==> config.mk <==
export PLATFORM = asap7
export DESIGN_NAME = pong_match_controller
export DESIGN_NICKNAME = d
export VERILOG_FILES = /design/src/rtl/pong_match_controller.sv
export SDC_FILE = /design/constraint.sdc
export NUM_CORES = 1
export LEC_CHECK = 0
export BUFFER_PORTS_ARGS = -buffer_cell BUFx3_ASAP7_75t_R
export CAP_MARGIN = 20
export CORE_MARGIN = 3
export CORE_UTILIZATION = 25
export CORNER = BC
export CTS_CLUSTER_SIZE = 28
export DETAILED_ROUTE_END_ITERATION = 7
export GPL_TIMING_DRIVEN = 0
export SLEW_MARGIN = 20
export SYNTH_ARGS = -nofsm -noshare
export SYNTH_HDL_FRONTEND = slang
export SYNTH_SLANG_ARGS = --single-unit
==> constraint.sdc <==
# times in ps, capacitances in fF
create_clock -name clock -period 380 [get_ports clock]
set_input_delay 57 -clock clock [delete_from_list [all_inputs] [get_ports clock]]
set_output_delay 57 -clock clock [all_outputs]
set_load 1 [all_outputs]
==> src/rtl/pong_match_controller.sv <==
`default_nettype none
// ============================================================================
// Module      : pong_match_controller
// Description : Match sequencer for a two-player pong game. Tracks the match
//               phase (idle, serve, play, point, game over), keeps both
//               players' scores, decides the serve direction and announces
//               the winner. All motion-control outputs are Moore-decoded from
//               the registered state.
// Revision    : 1.0 - initial release
// ----------------------------------------------------------------------------
// Parameters
//   MAX_SCORE     points that win a match (1..15)
//   SERVE_FRAMES  frame ticks spent in SERVE before play starts (1..255)
//   POINT_FRAMES  frame ticks spent in POINT before the next serve (1..255)
// Ports
//   clock         in   system clock
//   reset_n       in   asynchronous active-low reset
//   frame_tick    in   one-cycle pulse per game frame
//   start         in   start button level (already synchronised)
//   miss_top      in   pulse: ball passed paddle 2, player 1 scores
//   miss_bottom   in   pulse: ball passed paddle 1, player 2 scores
//   ball_reset    out  hold the ball at centre
//   ball_enable   out  ball motion permitted
//   paddle_enable out  paddle motion permitted
//   serve_dir     out  0 = serve toward player 1, 1 = toward player 2
//   score_1/2     out  player scores (4 bits each)
//   winner        out  00 none, 01 player 1, 10 player 2
//   state         out  current state encoding for the graphics overlay
// ============================================================================
module pong_match_controller #(
  parameter int MAX_SCORE    = 10,
  parameter int SERVE_FRAMES = 60,
  parameter int POINT_FRAMES = 30
) (
  input  logic       clock,
  input  logic       reset_n,
  input  logic       frame_tick,
  input  logic       start,
  input  logic       miss_top,
  input  logic       miss_bottom,
  output logic       ball_reset,
  output logic       ball_enable,
  output logic       paddle_enable,
  output logic       serve_dir,
  output logic [3:0] score_1,
  output logic [3:0] score_2,
  output logic [1:0] winner,
  output logic [2:0] state
);

  localparam logic [3:0] SCORE_LIMIT = 4'(MAX_SCORE);
  localparam logic [7:0] SERVE_LAST  = 8'(SERVE_FRAMES);
  localparam logic [7:0] POINT_LAST  = 8'(POINT_FRAMES);

  localparam logic [1:0] WIN_NONE = 2'b00;
  localparam logic [1:0] WIN_P1   = 2'b01;
  localparam logic [1:0] WIN_P2   = 2'b10;

  typedef enum logic [2:0] {
    ST_IDLE  = 3'd0,
    ST_SERVE = 3'd1,
    ST_PLAY  = 3'd2,
    ST_POINT = 3'd3,
    ST_OVER  = 3'd4
  } state_t;

  // --------------------------------------------------------------------------
  // Registers
  // --------------------------------------------------------------------------
  state_t     state_q,     state_d;
  logic [3:0] score_1_q,   score_1_d;
  logic [3:0] score_2_q,   score_2_d;
  logic [1:0] winner_q,    winner_d;
  logic       serve_dir_q, serve_dir_d;
  logic [7:0] frame_cnt_q, frame_cnt_d;
  logic       start_q,     start_d;
  // armed_q is low only during the first clock after reset release. It stops
  // a start button that was held through reset from looking like a fresh
  // press, since start_q itself comes out of reset at 0.
  logic       armed_q,     armed_d;

  logic       start_edge;
  logic [7:0] frame_cnt_inc;

  always_ff @(posedge clock or negedge reset_n) begin
    if (!reset_n) begin
      state_q     <= ST_IDLE;
      score_1_q   <= 4'd0;
      score_2_q   <= 4'd0;
      winner_q    <= WIN_NONE;
      serve_dir_q <= 1'b0;
      frame_cnt_q <= 8'd0;
      start_q     <= 1'b0;
      armed_q     <= 1'b0;
    end else begin
      state_q     <= state_d;
      score_1_q   <= score_1_d;
      score_2_q   <= score_2_d;
      winner_q    <= winner_d;
      serve_dir_q <= serve_dir_d;
      frame_cnt_q <= frame_cnt_d;
      start_q     <= start_d;
      armed_q     <= armed_d;
    end
  end

  // --------------------------------------------------------------------------
  // Next-state logic
  // --------------------------------------------------------------------------
  always_comb begin
    start_d       = start;
    armed_d       = 1'b1;
    start_edge    = start & ~start_q & armed_q;
    frame_cnt_inc = frame_cnt_q + 8'd1;

    state_d       = state_q;
    score_1_d     = score_1_q;
    score_2_d     = score_2_q;
    winner_d      = winner_q;
    serve_dir_d   = serve_dir_q;
    frame_cnt_d   = frame_cnt_q;

    case (state_q)
      // IDLE and OVER share the same "new match" entry. A frame_tick that
      // coincides with the start edge is deliberately not counted: the
      // counter is cleared here and counting begins once SERVE is reached.
      ST_IDLE, ST_OVER: begin
        if (start_edge) begin
          state_d     = ST_SERVE;
          score_1_d   = 4'd0;
          score_2_d   = 4'd0;
          winner_d    = WIN_NONE;
          serve_dir_d = 1'b0;
          frame_cnt_d = 8'd0;
        end
      end

      ST_SERVE: begin
        if (frame_tick) begin
          if (frame_cnt_inc == SERVE_LAST) begin
            state_d     = ST_PLAY;
            frame_cnt_d = 8'd0;
          end else begin
            frame_cnt_d = frame_cnt_inc;
          end
        end
      end

      ST_PLAY: begin
        if (miss_top && miss_bottom) begin
          // Simultaneous misses: replay the point with no score change.
          state_d     = ST_POINT;
          frame_cnt_d = 8'd0;
        end else if (miss_top) begin
          if (score_1_q != SCORE_LIMIT) begin
            score_1_d = score_1_q + 4'd1;
          end
          serve_dir_d = 1'b1;
          state_d     = ST_POINT;
          frame_cnt_d = 8'd0;
        end else if (miss_bottom) begin
          if (score_2_q != SCORE_LIMIT) begin
            score_2_d = score_2_q + 4'd1;
          end
          serve_dir_d = 1'b0;
          state_d     = ST_POINT;
          frame_cnt_d = 8'd0;
        end
      end

      // Scores are frozen in POINT, so the win test made on the first cycle
      // gives the same answer on every cycle; the winning point leaves on
      // the very next edge.
      ST_POINT: begin
        if (score_1_q == SCORE_LIMIT) begin
          state_d  = ST_OVER;
          winner_d = WIN_P1;
        end else if (score_2_q == SCORE_LIMIT) begin
          state_d  = ST_OVER;
          winner_d = WIN_P2;
        end else if (frame_tick) begin
          if (frame_cnt_inc == POINT_LAST) begin
            state_d     = ST_SERVE;
            frame_cnt_d = 8'd0;
          end else begin
            frame_cnt_d = frame_cnt_inc;
          end
        end
      end

      // Unused encodings recover to IDLE on the next clock.
      default: begin
        state_d = ST_IDLE;
      end
    endcase
  end

  // --------------------------------------------------------------------------
  // Moore outputs, decoded from the registered state only
  // --------------------------------------------------------------------------
  always_comb begin
    ball_reset    = (state_q != ST_PLAY);
    ball_enable   = (state_q == ST_PLAY);
    paddle_enable = (state_q == ST_SERVE) || (state_q == ST_PLAY);
  end

  assign serve_dir = serve_dir_q;
  assign score_1   = score_1_q;
  assign score_2   = score_2_q;
  assign winner    = winner_q;
  assign state     = state_q;

endmodule
`default_nettype wire

==> results.toml, run 1 <==
[power]
total_power_uw = 612
p_leak_nw = 15.3
vdd_drop_max_v = 0.00404
powerDensity_mw_per_mm2 = 20700

[finish]
syn2layout_area_growth_pct = 21.9
drive_gt1_frac = 0.335
mostFrequentLayoutCells = "INVx1 (25), TIEHIx1 (25), DFFASRHQNx1 (24)"
multiInputGateArea_sq_um = 13.0
fin_nets = 237
register_area_sq_um = 9.10
stdcell_count = 300
nFillCells = 449
n_antenna_cell = 0

[timing]
max_slew_margin = 0.827
skew_ps = 5.06
fin_crit_sh = 0.617
rsz0062_at_grt = "no"
layout_min_cycle_time_ps = 234
hold_violations = 0
whs_ps = 12.5
fin_setup_tns_ps = 0
fin_ws_ps = 146
finalMaxSlewViolations = 0
tightestPinTransition_ps = 55.3
fmax_mhz = 4270
setup_violations = 0

[clock_network]
clkTransAtPathRegs_ps = 35
htree_levels = 1
cts_sinks = 24
post-cts-setup-buffers = 0
hold_buffers = 0
clockBufferDepth = 2
clkLatencyLatePin_ps = 39
post_cts_resized = 0
cts_buffers = 3
cts_root_buffer = "BUFx2"
cts_tree = "built"

[die]
start_util = 0.261
die_h_um = 15.9
placementRows = 35
pin_count = 23
coreArea_sq_um = 92.9
fp.dieW_um = 15.9
dieArea_sq_um = 251

[placed_design]
placed_cells = 296
portBuffers = 22
dpl.hpwl_um = 425
post-place-ws_ps = 163
place_congestion = 0.491

[routing]
via_per_inst = 6.29
antenna_left = 0
wl_m4_um = 66
wl_m2_um = 240
wl_per_cell_um = 1.80
drc = 0
drt_wl_total_um = 541
wl_m3_um = 226
vias = 1888
drt_first_iter_violations = 58
detail_route.first_pass.iterations = 4

[global_route]
grt_max_degree = 25
grt_overflow = 0
grt_pass1_vias = 1654
grt_use_total = 0.0264
grt_pass1_wl_um = 860

[worst_setup_path]
rr_startpoint = "frame_cnt_q[2]"
required_ps = 323
worst-endpoint-arrival_ps = 177
cp_max_fo = 7
critical_path_class = "flop to primary output"
r2r_slack_ps = 157
crit_start = "state[0]"
worst_setup_path_start_kind = "flop"
end_kind = "primary output"

[outcome]
status = "finished, final reports clean"

[worst_hold_path]
hp-class = "primary input to flop"
min_from = "start"

[synthesis]
syn_area_sq_um = 24.3
synth-seq-cells = 24
async_flop_share = 1.00
avgSynthCellArea_sq_um = 0.135
synth-main-ff-cell = "DFFASRHQNx1"
synth_cells = 180
yosysWarnings = 1
ys_seq_area_frac = 0.375
synth.distinct_cells = 41

[job]
cap_violations = 0
-- stage by stage --
| step | area [sq um] | util |
|---|---|---|
| after floorplan | 25.3 | - |
| after global placement | 29.3 | 0.315 |
| after detailed placement | 29.3 | 0.315 |
| after CTS | 29.6 | 0.319 |
| after global routing | 29.6 | 0.319 |
| final | 29.6 | 0.319 |
-- power breakdown --
part / internal [mW] / switching, mW
clock: 0.0124 / 0.0318
combinational: 0.207 / 0.188
sequential: 0.135 / 0.0372
-- cells by family after synthesis --
| group | synth area share |
|---|---|
| compound gates | 0.216 |
| flops | 0.375 |
| xor+xnor | 0.00661 |
| other cells | 0.00180 |
| fa+ha+maj | 0.00541 |
| simple gates | 0.310 |
| buf+inv | 0.0859 |
-- critical path: stages (launching register included) --
cell and delay, ps:
DFFASRHQNx1 46, BUFx4f 19, INVx5 8, OR3x1 22, BUFx6f 15, INVx2 12
BUFx3 16
-- cell type report --
type                       count  area share
buffer                         6      0.0232
clock buffer                   3     0.00739
clock inverter                 1     0.00246
inverter                      29      0.0473
multi-input combinational    120       0.441
sequential                    24       0.308
tap                           70      0.0690
tie                           25      0.0370
timing repair buffer          22      0.0651
-- worst paths after layout --
path,to,cells past startpoint
setup / recovery,ball_enable,6
hold / removal,start_q,1
setup reg to reg,frame_cnt_q[4],5
hold reg to reg,score_2[1],2
max in group asynchronous,frame_cnt_q[6],1
min in group asynchronous,score_2[1],1
-- cell usage after synthesis (2+ instances only) --
cell type    count  area share
AND2x2           9       0.032
AND3x1          14       0.050
AND4x1           4       0.017
AND5x1           4       0.019
AO21x1           6       0.022
AO221x1          4       0.024
AO221x2          2       0.013
AO22x1           3       0.016
AO22x2           2       0.012
AO32x1           2      0.0096
AOI21x1          2      0.0096
BUFx4f           2      0.0096
BUFx6f           2       0.012
DFFASRHQNx1     24        0.37
INVx1           25       0.045
INVx3            2      0.0060
NAND2x1          7       0.025
NOR2x1           5       0.018
NOR3x1           3       0.020
OA21x2          12       0.050
OA31x2           2       0.018
OAI21x1          2      0.0096
OR2x2            6       0.022
OR3x1            9       0.032
OR4x1            9       0.038
OR5x1            3       0.014
-- state kept, by name, indices dropped and copies added (netlist names) --
register and flops:
armed_q 1, score_1 4, start_q 1, state 3, winner 2, serve_dir 1, score_2 4, frame_cnt_q 8
-- routing by layer --
metal / global-route usage / up-vias / part of all wire
M5: 0.00449 / 0 / 0.015
M6: 0 / 0 / 0
M1: - / 726 / -
M7: 0 / - / 0
M3: 0.0449 / 118 / 0.42
M4: 0.0129 / 10 / 0.12
M2: 0.0668 / 1034 / 0.44
Note: power is estimated with default switching activity, not from simulation.
==> run 2: changes to the inputs <==
Clock period 380 ps to 190 ps, I/O delays scaled along.
==> run 2 against run 1 <==
The flow now finishes with violations (negative setup slack). Combinational power grew 140%. Via count grew 5.7%. Worst hold slack lost 3.5 ps. Clock power grew 110%. First-iteration DRC count shrank 57%. Sequential cell count is the same. Final cell count grew 6.0%. Utilization grew 2.5 points. Register-to-register slack lost 160 ps. Non-clock buffer count grew 18. Critical path type is now flop to flop.
==> results.toml, run 2 (synthesis results as in run 1) <==
[power]
vdd_drop_max_v = 0.00906
p_switching_uw = 556
p_leak_nw = 17.9
clockPowerShare = 0.067
total_power_mw = 1.36
powerDensity_mw_per_mm2 = 42800
p_int_uw = 808
switching_share = 0.407
seq_power_share = 0.246
combPwrFrac = 0.687

[timing]
rsz0062_at_grt = "yes"
finalMaxSlewViolations = 0
tightestPinTransition_ps = 56.5
hold_violations = 0
skew_ps = 3.68
setup_violations = 7
fin_ws_ps = -8.36
layout_min_cycle_time_ps = 198
fmax_mhz = 5040
fin_crit_sh = 1.04
max_slew_margin = 0.823

[outcome]
status = "complete, but fails checks"
violations = "negative setup slack"

[worst_setup_path]
critical_path_class = "flop to flop"
cp_max_fo = 4
required_ps = 217
worst-endpoint-arrival_ps = 225
end_kind = "flop"
worst_setup_path_start_kind = "flop"

[routing]
via_per_inst = 6.28
detail_route.first_pass.iterations = 4
drt_wl_total_um = 579
vias = 1996
wl_per_cell_um = 1.82
drc = 0
drt_first_iter_violations = 25
antenna_left = 0

[placed_design]
portBuffers = 22
placed_cell_area_sq_um = 29.3
placed_cells = 296
dpl.hpwl_um = 427
place_congestion = 0.499
post-place-ws_ps = -17.3

[global_route]
grt_pass1_vias = 1783
grt_overflow = 0
grt_use_total = 0.0278
grt_pass1_wl_um = 917
grt_max_degree = 25

[job]
cap_violations = 0

[die]
coreArea_sq_um = 92.9
die_h_um = 15.9
pin_count = 23
fp.dieW_um = 15.9
start_util = 0.261
dieArea_sq_um = 251
placementRows = 35

[finish]
n_antenna_cell = 0
layout_commonest_cell = "BUFx3"
final_cell_area_sq_um = 31.9
mostFrequentLayoutCells = "BUFx3 (31), TIEHIx1 (25), DFFASRHQNx1 (24)"
post-route-util = 0.343
fin_nets = 255
largest_register = "frame_cnt_q"
stdcell_count = 318
largest_register_ffs = 8
drive_gt1_frac = 0.395
syn2layout_area_growth_pct = 31.3

[clock_network]
cts_tree = "built"
cts_root_buffer = "BUFx2"
clockBufferDepth = 2
clkLatencyLatePin_ps = 39
htree_levels = 1
clkTransAtPathRegs_ps = 35
cts_buffers = 3
cts_sinks = 24

[worst_hold_path]
hp-class = "primary input to flop"
[run 2: worst paths after layout]
kind	cells after the start	slack [ps]	from	endpoint
max	5	-8	frame_cnt_q[0]	frame_cnt_q[3]
min	3	9	start	start_q
max reg2reg	5	-8	frame_cnt_q[0]	frame_cnt_q[3]
min reg2reg	2	50	winner[0]	winner[0]
max in group asynchronous	3	162	reset_n	frame_cnt_q[4]
min in group asynchronous	3	11	reset_n	score_2[2]
[run 2: stage by stage]
stage	hold slack (ps)	TNS, ps
6_report	9.03	-31.2
5_1_grt	5.98	-60.1
4_1_cts	0.600	-24.4
3_5_place_dp	30.0	-52.0
3_3_place_gp	29.9	-54.8
2_1_floorplan	11.6	-10.0
[run 2: layout make-up]
class	count	area (sq um)
buffer	6	0.816
inverter	29	1.47
tie	25	1.09
clock buffer	3	0.219
tap	70	2.04
sequential	24	9.10
timing repair buffer	40	3.79
clock inverter	1	0.0729
fill	465	61.0
multi-input combinational	120	13.3
[run 2: metal layers]
layer,vias to the layer above,wire length [um],track usage,share of wire
M7,-,0,0,0
M6,0,0,0,0
M5,0,7,0.00481,0.012
M4,7,58,0.0118,0.10
M3,108,268,0.0509,0.46
M2,1119,245,0.0672,0.42
M1,762,-,-,-
[run 2: timing repair]
action	4_1_cts	5_1_grt
hold endpoints to repair	25	7
setup buffers	12	2
setup endpoints to repair	14	12
cloned	0	0
pin swaps	4	4
resized for setup	14	1
hold buffers	3	1
[run 2: critical path: stages, from the launching register on]
cell and delay, ps:
DFFASRHQNx1 54, OR4x1 37, NAND3x1 14, AO221x1 30, AND5x2 29, AO221x2 21
[run 2: power by group through the flow]
stage	registers [mW]	clock network, mW	logic, mW
floorplan	0.340	0	0.627
global placement	0.349	0	0.800
detailed placement	0.349	0	0.802
CTS	0.336	0.0934	0.922
global route	0.341	0.100	0.979
finish	0.336	0.0917	0.937
==> run 3: changes to the inputs <==
Settings changed: CORE_UTILIZATION 25 to 30, PLACE_DENSITY_LB_ADDON set to 0.1.
==> run 3 against run 2 <==
The flow still finishes with violations (negative setup slack). Sequential share of layout area is 0.26 points higher. Final cell count decreased by 3.1%. Combinational power shrank 0.4%. Global-route usage up 0.32 points. Clock power fell by 13%. Die area is 11% lower. Register-to-register slack worse by 5 ps. Clock-buffer cell count did not move. Via count decreased by 4.5%. Highest routed layer unchanged.
==> results.toml, run 3 (synthesis results as in run 1) <==
[routing]
via_per_inst = 6.19
vias = 1907
drt_wl_total_um = 580
antenna_left = 0
detail_route.first_pass.iterations = 3
drc = 0
drt_first_iter_violations = 47
wl_per_cell_um = 1.88

[placed_design]
place_congestion = 0.520
placed_cells = 290
post-place-ws_ps = -17.9
dpl.hpwl_um = 450
portBuffers = 22

[timing]
max_slew_margin = 0.811
whs_ps = 1.73
rsz0062_at_grt = "yes"
hold_violations = 0
fmax_mhz = 4910
skew_ps = 4.08
layout_min_cycle_time_ps = 204
finalMaxSlewViolations = 0
fin_ws_ps = -13.8
setup_violations = 10
fin_crit_sh = 1.07
tightestPinTransition_ps = 60.5

[finish]
syn2layout_area_growth_pct = 30.1
post-route-util = 0.408
largest_register = "frame_cnt_q"
layout_commonest_cell = "BUFx3"
nFillCells = 429
mostFrequentLayoutCells = "BUFx3 (29), TIEHIx1 (25), INVx1 (24), DFFASRHQNx1 (24)"
n_antenna_cell = 0
largest_register_ffs = 8
stdcell_count = 308
drive_gt1_frac = 0.393
fin_nets = 252

[die]
coreArea_sq_um = 77.4
die_h_um = 15.0
start_util = 0.313
fp.dieW_um = 15.0
pin_count = 23
dieArea_sq_um = 225
placementRows = 32

[worst_setup_path]
end_kind = "flop"
path_buf_inv = 1
max_stage_delay_ps = 57
worst-endpoint-arrival_ps = 238
required_ps = 224
path_cells = "OR4x1, OR3x1, AO221x1, BUFx3, AND2x4, AO221x2"
worst_setup_path_start_kind = "flop"
cp_max_fo = 5
critical_path_class = "flop to flop"
critical-path-top-delay-family = "simple AND/OR/NAND/NOR gates"
slowest_stage = "DFFASRHQNx1"

[clock_network]
htree_levels = 1
cts_sinks = 24
clkTransAtPathRegs_ps = 31
cts_root_buffer = "BUFx2"
clkLatencyLatePin_ps = 37
clockBufferDepth = 2
cts_buffers = 3
cts_tree = "built"

[job]
cap_violations = 0

[worst_hold_path]
hp-class = "primary input to asynchronous set/reset pin"

[global_route]
grt_max_degree = 25
grt_use_total = 0.0310
grt_pass1_wl_um = 918
grt_overflow = 0
grt_pass1_vias = 1710

[power]
p_leak_nw = 17.9
powerDensity_mw_per_mm2 = 42600
vdd_drop_max_v = 0.00713
total_power_mw = 1.35

[outcome]
violations = "negative setup slack"
status = "complete, but fails checks"
-- run 3: cell count changes in the layout (fill, tap and decap cells not counted), sizes merged --
cell / previous run / this run
BUF: 49 / 46
INV: 30 / 29
-- run 3: area by class of cell --
| cell class | instances | area [sq um] | area share |
|---|---|---|---|
| multi-input cells | 120 | 13.5 | 0.427 |
| flip-flops and latches | 24 | 9.10 | 0.288 |
| repair buffers | 37 | 3.48 | 0.110 |
| well taps | 64 | 1.87 | 0.0591 |
| inverters | 29 | 1.47 | 0.0466 |
| tie cells | 25 | 1.09 | 0.0346 |
| plain buffers | 6 | 0.875 | 0.0277 |
| clock buffers | 3 | 0.219 | 0.00692 |
-- run 3: report_power, final --
group / switching [mW] / leakage [nW] / internal [mW]
clock network: 0.0579 / 0.130 / 0.0218
logic: 0.423 / 15.1 / 0.510
registers: 0.0637 / 2.66 / 0.270
-- run 3: repair_timing --
action / in CTS / in global routing
pin swaps: 8 / 8
endpoints found under the setup margin: 15 / 17
hold buffers: 3 / 0
setup buffers: 12 / 0
gates resized for setup: 15 / 9
endpoints found under the hold margin: 25 / 0
-- run 3: routing by layer --
layer	GRT usage	vias to the layer above	routed length (um)
M4	0.00745	13	29
M5	0.00721	0	10
M6	0	0	0
M3	0.0600	69	275
M7	0	-	0
M1	-	755	-
M2	0.0744	1070	264
-- run 3: final timing paths --
path,start,slack (ps),depth (start not counted),endpoint
worst max-delay path,frame_cnt_q[5],-14,6,frame_cnt_q[4]
worst min-delay path,reset_n,2,2,state[2]
worst max register to register,frame_cnt_q[5],-14,6,frame_cnt_q[4]
worst min register to register,winner[0],51,2,winner[0]
max in group asynchronous,reset_n,169,2,frame_cnt_q[4]
min in group clock,start,12,3,start_q
-- run 3: metrics by stage --
| step | instance area [sq um] | TNS [ps] |
|---|---|---|
| after floorplan | 25.3 | -10.0 |
| after global placement | 29.1 | -63.5 |
| after detailed placement | 29.1 | -54.3 |
| after CTS | 31.2 | -52.4 |
| after global routing | 31.6 | -108 |
| final | 31.6 | -48.2 |
